**src/rtl/pipe_reg_mw.sv**
```systemverilog
// MEM/WB-class pipeline register: DEPTH stages carrying an instruction bundle,
// with stall/flush control, in-flight destination lookup and perf counters.
module pipe_reg_mw #(
  parameter int                DATA_W      = 32,
  parameter int                ADDR_W      = 32,
  parameter int                RA_W        = 5,
  parameter int                TYPE_W      = 4,
  parameter int                DEPTH       = 1,
  parameter logic [ADDR_W-1:0] PC_RESET    = 32'h0000_3000,
  parameter logic [TYPE_W-1:0] TYPE_BUBBLE = 4'd0,
  parameter int                CNT_W       = 32
) (
  input  logic              clk,
  input  logic              reset,
  input  logic              stall,
  input  logic              flush,
  input  logic              valid_in,
  input  logic [ADDR_W-1:0] ir_in,
  input  logic [ADDR_W-1:0] pc_in,
  input  logic [DATA_W-1:0] wb_in,
  input  logic [RA_W-1:0]   rw_in,
  input  logic [TYPE_W-1:0] type_in,
  input  logic              regwr_in,
  output logic              valid_out,
  output logic [ADDR_W-1:0] ir_out,
  output logic [ADDR_W-1:0] pc_out,
  output logic [DATA_W-1:0] wb_out,
  output logic [RA_W-1:0]   rw_out,
  output logic [TYPE_W-1:0] type_out,
  output logic              regwr_out,
  input  logic [RA_W-1:0]   query_ra,
  output logic              query_hit,
  output logic [DATA_W-1:0] query_data,
  output logic [CNT_W-1:0]  retired_cnt,
  output logic [CNT_W-1:0]  stall_cnt
);

  localparam int LAST = DEPTH - 1;

  generate
    if (DEPTH < 1 || DEPTH > 4) begin : g_bad_depth
      $fatal(1, "pipe_reg_mw: DEPTH must be in 1..4");
    end
  endgenerate

  // Index 0 is the youngest stage, LAST drives the outputs.
  logic              valid_q [DEPTH];
  logic [ADDR_W-1:0] ir_q    [DEPTH];
  logic [ADDR_W-1:0] pc_q    [DEPTH];
  logic [DATA_W-1:0] wb_q    [DEPTH];
  logic [RA_W-1:0]   rw_q    [DEPTH];
  logic [TYPE_W-1:0] type_q  [DEPTH];
  logic              regwr_q [DEPTH];

  logic [CNT_W-1:0]  retired_q;
  logic [CNT_W-1:0]  stall_q;

  always_ff @(posedge clk) begin
    if (reset || flush) begin
      for (int k = 0; k < DEPTH; k++) begin
        valid_q[k] <= 1'b0;
        ir_q[k]    <= '0;
        pc_q[k]    <= PC_RESET;
        wb_q[k]    <= '0;
        rw_q[k]    <= '0;
        type_q[k]  <= TYPE_BUBBLE;
        regwr_q[k] <= 1'b0;
      end
    end else if (!stall) begin
      valid_q[0] <= valid_in;
      ir_q[0]    <= ir_in;
      pc_q[0]    <= pc_in;
      wb_q[0]    <= wb_in;
      rw_q[0]    <= rw_in;
      type_q[0]  <= type_in;
      regwr_q[0] <= regwr_in & valid_in;
      for (int k = 1; k < DEPTH; k++) begin
        valid_q[k] <= valid_q[k-1];
        ir_q[k]    <= ir_q[k-1];
        pc_q[k]    <= pc_q[k-1];
        wb_q[k]    <= wb_q[k-1];
        rw_q[k]    <= rw_q[k-1];
        type_q[k]  <= type_q[k-1];
        regwr_q[k] <= regwr_q[k-1];
      end
    end

    // A valid bundle discarded by flush never counts as retired.
    if (reset) begin
      retired_q <= '0;
      stall_q   <= '0;
    end else if (!flush) begin
      if (stall)
        stall_q <= stall_q + CNT_W'(1);
      else if (valid_q[LAST])
        retired_q <= retired_q + CNT_W'(1);
    end
  end

  assign valid_out   = valid_q[LAST];
  assign ir_out      = ir_q[LAST];
  assign pc_out      = pc_q[LAST];
  assign wb_out      = wb_q[LAST];
  assign rw_out      = rw_q[LAST];
  assign type_out    = type_q[LAST];
  assign regwr_out   = regwr_q[LAST] & valid_q[LAST];
  assign retired_cnt = retired_q;
  assign stall_cnt   = stall_q;

  // Scan oldest to youngest so the youngest match overwrites older ones.
  always_comb begin
    query_hit  = 1'b0;
    query_data = '0;
    for (int k = DEPTH - 1; k >= 0; k--) begin
      if (valid_q[k] && regwr_q[k] && (rw_q[k] == query_ra) && (query_ra != '0)) begin
        query_hit  = 1'b1;
        query_data = wb_q[k];
      end
    end
  end

endmodule
```
**config.mk**
```make
export PLATFORM = asap7
export DESIGN_NAME = pipe_reg_mw
export DESIGN_NICKNAME = d
export VERILOG_FILES = /design/src/rtl/pipe_reg_mw.sv
export SDC_FILE = /design/constraint.sdc
export NUM_CORES = 1
export LEC_CHECK = 0
export ABC_AREA = 1
export BUFFER_PORTS_ARGS = -buffer_cell BUFx2_ASAP7_75t_R
export CAP_MARGIN = 40
export CORE_MARGIN = 2
export CORE_UTILIZATION = 35
export CORNER = WC
export CTS_CLUSTER_SIZE = 16
export DETAILED_ROUTE_END_ITERATION = 10
export PLACE_DENSITY_LB_ADDON = 0.2
export SLEW_MARGIN = 20
export SYNTH_ARGS = -nofsm -noshare
export SYNTH_HDL_FRONTEND = slang
export SYNTH_SLANG_ARGS = --single-unit
```
**constraint.sdc**
```tcl
# times in ps, capacitances in fF
create_clock -name clk -period 1130 [get_ports clk]
set_input_delay 56.5 -clock clk [delete_from_list [all_inputs] [get_ports clk]]
set_output_delay 56.5 -clock clk [all_outputs]
set_load 1 [all_outputs]
```
==> out/results.ini, run 1 <==
[yosys]
synth_area_leaders = DFFHQNx1 (40%), AO32x1 (9.7%), BUFx2 (8.4%), INVx1 (6.6%), NOR2x1 (5.6%)
synthArstFlopShare = 0
synth_nets = 1134
syn_area_sq_um = 126
seq_area_frac_synth = 0.396
synth_compound_area_frac = 0.178
yosys_warnings = 1
postSynthAreaPerCell_sq_um = 0.124
ys_ff_latch = 171
synth_comb_area_leader = simple AND/OR/NAND/NOR gates
synth-main-ff-cell = DFFHQNx1
yosys.area.top_type = DFFHQNx1
synth_fa_ha_area_frac = 0
synthSimpleGateAreaFrac = 0.252
ys_types = 39
yosysTopAreaCellShare = 0.396
synth_xor_xnor_area_share = 0.00383
netlist_instances = 1018

[clocking]
cts_root_buf = BUFx4
tritoncts = built
cts_max_path_buffers = 2
cts_buffers = 17
cts_setup_buffers = 0
clkTransAtPathRegs_ps = 24
cts-resized-gates = 0
htree_levels = 4
cts_num_sinks = 171
postCtsHoldBufs = 217
clk_latency_ps = 128

[drt]
vias_per_cell = 6.41
drtIter0Drc = 206
vias = 10300
routed-wl-m4_microns = 413
avgRoutedWirePerCell_microns = 2.19
wirelength_m2_microns = 1280
wl_m3_microns = 1600
drc = 0
drt-total-wl_microns = 3500
dr.pass1.iters = 4
antenna_left = 0

[placed_design]
portBuffers = 319
dp_cells = 1323
routabilityCongestion = 0.568
hpwl_microns = 2560

[finish]
nets = 1566
syn_to_final_growth_pct = 31.2
multi_input_area_sq_um = 54.5
drive_above_1_share = 0.495
fillers = 1814
regArea_sq_um = 49.9
final_cells = 1600
antennaDiodeCount = 0

[global_route]
top_usage_layer = M2
m3_usage = 0.146
grtUsagem2 = 0.159
grt_use_total = 0.0776
first_global_vias = 9450
grt_pass1_wl_microns = 5220
grt_remaining_overflow = 0
grt_max_degree = 105
use_m4 = 0.0412

[timing]
post-route-period-util = 0.524
fin_skew_ps = 8.55
setup_violations = 0
slew_headroom = 0.165
fmax_mhz = 1690
hold_violations = 0
rsz0062_at_grt = no
min_period_ps = 592
fin_setup_tns_ps = 0
max_slew.worst_pin.slew_ps = 267
drv_slew = 0
hold_slack_ps = 10.2

[floorplan]
dieArea_sq_um = 527
die_x_microns = 23.0
die_height_microns = 23.0
rows = 69
start_util = 0.357
ios = 320
core_area_sq_um = 352

[power_and_ir_drop]
power_frac_seq = 0.487
p_int_mw = 0.229
p_per_area_nw_per_um2 = 1820
p_leak_nw = 2200
combPwrFrac = 0.118
switching_share = 0.230
power.total_mw = 0.301
peakVddDrop_mv = 0.921
switchingPower_mw = 0.0693
pwr-share-clk = 0.395

[critical_path]
r2r-start = valid_q[0]$_DFFE_PP_
crit_type = reg -> out
crit_fanout = 14
crit_path_end_kind = output pin
worst_ep_required_time_ps = 1074
crit_arrival_ps = 535
critPathLaunch = valid_q[0]$_DFFE_PP_
rrSetupSlack_ps = 686
startpoint_type = register

[hold_path]
hold_class = in -> reg
min_from = reset

[job]
max_cap_viol_count = 0

[outcome]
status = completed

stage by stage:
stage,area (sq um),worst slack [ps],util
final,165,538,0.469
after global routing,165,514,0.469
after CTS,162,483,0.461
after detailed placement,141,500,0.401
after global placement,141,500,0.401
after floorplan,126,744,-
cells by family (layout without fill, tap and decap cells):
kind of cell,count (synthesis),after routing
buffers and inverters,361,805
flip-flops,171,171
AND/OR/NAND/NOR,289,289
XOR/XNOR,3,3
AO/OA/AOI/OAI,194,194
sequential cells by signal, summed over array words and instances (netlist names):
name         cells
ir_q            32
pc_q            32
retired_cnt     32
stall_cnt       32
wb_q            32
rw_q             5
type_q           4
regwr_q          1
valid_q          1
cell usage in the layout (no fill, tap or decap), types with 3 or more instances in the layout:
master,instances
AND2x2,31
AND2x4,29
AND3x1,22
AND4x1,5
AO21x1,12
AO32x1,105
AOI211x1,3
AOI21x1,27
BUFx10,18
BUFx2,563
DFFHQNx1,171
INVx1,190
INVx2,13
INVx3,6
INVx5,3
NAND2x1,56
NAND2x2,8
NAND3x1,23
NOR2x1,81
NOR2x2,14
NOR3x1,9
OA211x2,5
OA21x2,10
OAI21x1,27
OR4x1,3
routing by layer:
metal / part of all wire / vias up
M1: - / 4057
M2: 0.37 / 5346
M3: 0.46 / 648
M4: 0.12 / 201
M5: 0.061 / 0
M6: 0 / 0
M7: 0 / -
final timing paths:
kind	cells past startpoint	to
max	9	query_data[1]
min	2	retired_cnt[11]$_SDFFE_PP0P_
max reg2reg	6	retired_cnt[16]$_SDFFE_PP0P_
min reg2reg	1	pc_q[0][12]$_SDFFCE_PN1P_
area by class of cell:
| class | instances | share of cell area |
|---|---|---|
| Multi-Input combinational cell | 486 | 0.330 |
| Sequential cell | 171 | 0.302 |
| Timing Repair Buffer | 568 | 0.256 |
| Inverter | 206 | 0.0565 |
| Clock buffer | 23 | 0.0266 |
| Tap cell | 138 | 0.0244 |
| Clock inverter | 8 | 0.00415 |
synthesized netlist by cell type (5+ instances only):
library cell / number
AND2x2: 31
AND2x4: 29
AND3x1: 22
AND4x1: 5
AO21x1: 12
AO32x1: 105
AOI21x1: 27
BUFx2: 145
BUFx3: 5
DFFHQNx1: 171
INVx1: 190
INVx2: 13
NAND2x1: 56
NAND2x2: 8
NAND3x1: 23
NOR2x1: 81
NOR2x2: 14
NOR3x1: 9
OA211x2: 5
OA21x2: 10
OAI21x1: 27
critical path, stage by stage, from the launching register on:
cell and delay [ps]:
DFFHQNx1 97, INVx4 25, NAND2x2 17, INVx3 14, OAI21x1 15, OR4x1 63
NOR2x2 50, BUFx10 59, AND2x2 34, BUFx2 27
power by group through the flow:
stage                     clock (mW)  combinational (mW)  sequential [mW]
after floorplan                    0              0.0163            0.151
after global placement             0              0.0233            0.151
after detailed placement           0              0.0234            0.151
after CTS                      0.122              0.0336            0.146
after global routing           0.127              0.0372            0.146
final                          0.119              0.0355            0.146
Power figures use the tool's default switching activity.
==> run 2, diff against run 1 <==
--- a/config.mk
+++ b/config.mk
@@ -5,7 +5,7 @@
 export SDC_FILE = /design/constraint.sdc
 export NUM_CORES = 1
 export LEC_CHECK = 0
-export ABC_AREA = 1
+export ABC_AREA = 0
 export BUFFER_PORTS_ARGS = -buffer_cell BUFx2_ASAP7_75t_R
 export CAP_MARGIN = 40
 export CORE_MARGIN = 2
==> constraint.sdc (replaced) <==
# times in ps, capacitances in fF
create_clock -name clk -period 520 [get_ports clk]
set_input_delay 26 -clock clk [delete_from_list [all_inputs] [get_ports clk]]
set_output_delay 26 -clock clk [all_outputs]
set_load 1 [all_outputs]
==> run 2 against run 1 <==
- worst hold slack lost 4.1 ps
- highest routed layer unchanged
- die area shrank 15%
- synthesized area shrank 18%
- count of clock-buffer cells in the layout is the same
- the run now ends with negative setup slack unresolved
- clock skew grew 0.63 ps
- utilization grew 8.6 points
- register-to-register slack lost 650 ps
- final cell count shrank 2.8%
==> out/results.ini, run 2 <==
[critical_path]
crit_path_end_kind = output pin
r2r-start = stall_cnt[1]$_SDFFE_PP0P_
crit_arrival_ps = 495  ; -40 ps
endpoint = query_data[15]
rrSetupSlack_ps = 33  ; -653 ps
crit_type = reg -> out
startpoint_type = register
worstRegToRegCells = 5  ; -1
r2r-end = stall_cnt[27]$_SDFFE_PP0P_
critPathLaunch = rw_q[0][3]$_SDFFCE_PN0P_
crit_fanout = 33  ; +19
worst_ep_required_time_ps = 494  ; -579 ps

[yosys]
synth-main-ff-cell = DFFHQNx1
yosys_warnings = 1  ; unchanged
synth_common_cells = INVx1 (181), DFFHQNx1 (171), AO22x1 (104)
postSynthAreaPerCell_sq_um = 0.133  ; +7.4%
synth_area_leaders = DFFHQNx1 (49%), AO22x1 (13%), INVx1 (7.7%), XNOR2x2 (3.9%), OR3x1 (3.4%)
syn_area_sq_um = 103  ; -18%
synthArstFlopShare = 0  ; unchanged
yosys.area.top_type = DFFHQNx1
ys_ff_latch = 171  ; unchanged
netlist_instances = 774  ; -24%
ys_types = 26  ; -33%
synth_nets = 890  ; -22%
yosysTopAreaCellShare = 0.486  ; +0.0891
seq_area_frac_synth = 0.486  ; +0.0891
post-synth-top-count-cell = INVx1

[drt]
drt-total-wl_microns = 3230  ; -7.7%
wl_m3_microns = 1380  ; -14%
drtIter0Drc = 134  ; -35%
vias_per_cell = 6.11  ; -4.6%
avgRoutedWirePerCell_microns = 2.08  ; -5.1%
antenna_left = 0  ; unchanged
drc = 0  ; unchanged
routed-wl-m4_microns = 468  ; +13%
dr.pass1.iters = 3  ; -1
vias = 9512  ; -7.2%
wirelength_m2_microns = 1210  ; -5.5%

[timing]
setup_slack_ps = -1.47  ; -540 ps
post-route-period-util = 1.00
hold_violations = 0  ; unchanged
slew_headroom = 0.329  ; +0.164
fmax_mhz = 1920
rsz0062_at_grt = yes
fin_skew_ps = 9.19  ; +0.631 ps
min_period_ps = 521
hold_slack_ps = 6.06  ; -4.12 ps
drv_slew = 0  ; unchanged
max_slew.worst_pin.slew_ps = 215  ; -52.3 ps
setup_violations = 2  ; +2

[clocking]
clk_latency_ps = 126  ; about the same
cts_max_path_buffers = 2  ; unchanged
cts_num_sinks = 171  ; unchanged
clkTransAtPathRegs_ps = 25  ; about the same
htree_levels = 4  ; unchanged
cts_root_buf = BUFx4
cts_buffers = 17  ; unchanged
tritoncts = built

[outcome]
violations = negative setup slack
status = complete, but fails checks

[finish]
final_cells = 1556  ; -2.8%
drive_above_1_share = 0.543  ; +0.0488
fillers = 1467  ; -19%
antennaDiodeCount = 0  ; unchanged
final_common_cell = BUFx2
syn_to_final_growth_pct = 54.3
final_util = 0.555  ; +0.0859
layout_common_cells = BUFx2 (641), INVx1 (180), DFFHQNx1 (171), AO22x1 (104), OR3x1 (40)
final_area_sq_um = 158  ; -4.0%
nets = 1535  ; -2.0%

[global_route]
first_global_vias = 8466  ; -10%
grt_remaining_overflow = 0  ; unchanged
grt_pass1_wl_microns = 4740  ; -9.2%
grt_max_degree = 72  ; -31%
grt_use_total = 0.0828  ; +0.00520

[job]
max_cap_viol_count = 0  ; unchanged

[hold_path]
hold_class = in -> reg

[floorplan]
die_x_microns = 21.1  ; -8.0%
start_util = 0.360  ; +0.00231
core_area_sq_um = 286  ; -19%
die_height_microns = 21.1  ; -8.0%
dieArea_sq_um = 446  ; -15%
ios = 320  ; unchanged
rows = 62  ; -10%

[power_and_ir_drop]
peakVddDrop_mv = 2.14  ; +130%
p_leak_nw = 2260  ; +2.9%
p_per_area_nw_per_um2 = 4210  ; +130%

[placed_design]
portBuffers = 319  ; unchanged
dp_cells = 1191  ; -10%
pre_cts_ws_ps = 42.5  ; -457 ps
hpwl_microns = 2290  ; -11%
postPlaceCellArea_sq_um = 128  ; -9.6%
routabilityCongestion = 0.564  ; -0.76%

==> run 2: cell count changes in the layout (fill, tap and decap cells not counted), sizes merged, moves of 18 or more <==
cell   before  now
OR3         1   40
AO32      105    1
BUF       591  697
AOI21      27    5
AND2       60   21
NAND3      25    0
NAND2      64   12
XNOR2       2   25
INV       214  189
NOR2       95   34
OR2         0   18
AO22        1  104
OR4         3   27
==> run 2: kinds of logic (layout without fill, tap and decap cells) <==
logic type | count (synthesis) | count (layout) | share of synthesized area
AO/OA/AOI/OAI | 149 | 149 | 0.184
XOR/XNOR | 25 | 25 | 0.0390
buffers and inverters | 229 | 887 | 0.112
flip-flops | 171 | 171 | 0.486
AND/OR/NAND/NOR | 200 | 200 | 0.179
==> run 2: per-stage QoR <==
stage / TNS [ps] / power [mW]
after floorplan: 0 / 0.347
after global routing: -564 / 0.684
after CTS: -103 / 0.663
final: -2.23 / 0.667
after detailed placement: 0 / 0.369
after global placement: 0 / 0.369
==> run 2: cell type report <==
type | count | area, sq um | share of cell area
Sequential cell | 171 | 49.9 | 0.315
Clock inverter | 9 | 1.05 | 0.00663
Clock buffer | 23 | 4.80 | 0.0303
Multi-Input combinational cell | 374 | 41.4 | 0.261
Inverter | 181 | 7.93 | 0.0501
Tap cell | 124 | 3.62 | 0.0228
Timing Repair Buffer | 674 | 49.8 | 0.314
==> run 2: worst min-delay path by stage <==
stage / from / to / slack [ps] / cells after the start
2_1_floorplan: reset / retired_cnt[24]$_SDFFE_PP0P_ / 19 / 1
4_1_cts: ir_in[28] / ir_q[0][28]$_SDFFCE_PN0P_ / -73 / 2
3_3_place_gp: reset / retired_cnt[24]$_SDFFE_PP0P_ / 55 / 2
6_report: flush / retired_cnt[0]$_SDFFE_PP0P_ / 6 / 5
3_5_place_dp: reset / retired_cnt[24]$_SDFFE_PP0P_ / 56 / 2
5_1_grt: ir_in[11] / ir_q[0][11]$_SDFFCE_PN0P_ / 0.3 / 5
==> run 2: power by group <==
group,switching [mW],internal [mW]
logic,0.0264,0.0424
registers,0.00290,0.315
clock network,0.120,0.158
==> run 2: routing by layer <==
| layer | global-route usage | share of wire | vias to the layer above |
|---|---|---|---|
| M3 | 0.144 | 0.43 | 656 |
| M5 | 0.0320 | 0.054 | 0 |
| M1 | - | - | 3822 |
| M7 | 0 | 0 | - |
| M2 | 0.182 | 0.37 | 4862 |
| M4 | 0.0519 | 0.14 | 172 |
| M6 | 0 | 0 | 0 |
==> run 2: critical path, cell delays in order (launching register included) <==
cell and delay [ps]:
DFFHQNx1 89, XNOR2x2 61, OR3x1 43, OR4x1 56, BUFx10 57, NOR2x1 23
BUFx2 33
==> run 2: timing repair <==
| item | in CTS | in global routing |
|---|---|---|
| hold endpoints to repair | 118 | 31 |
| setup buffers | 1 | 1 |
| endpoints found under the setup margin | 33 | 33 |
| gates resized for setup | 28 | 2 |
| hold buffers | 246 | 85 |
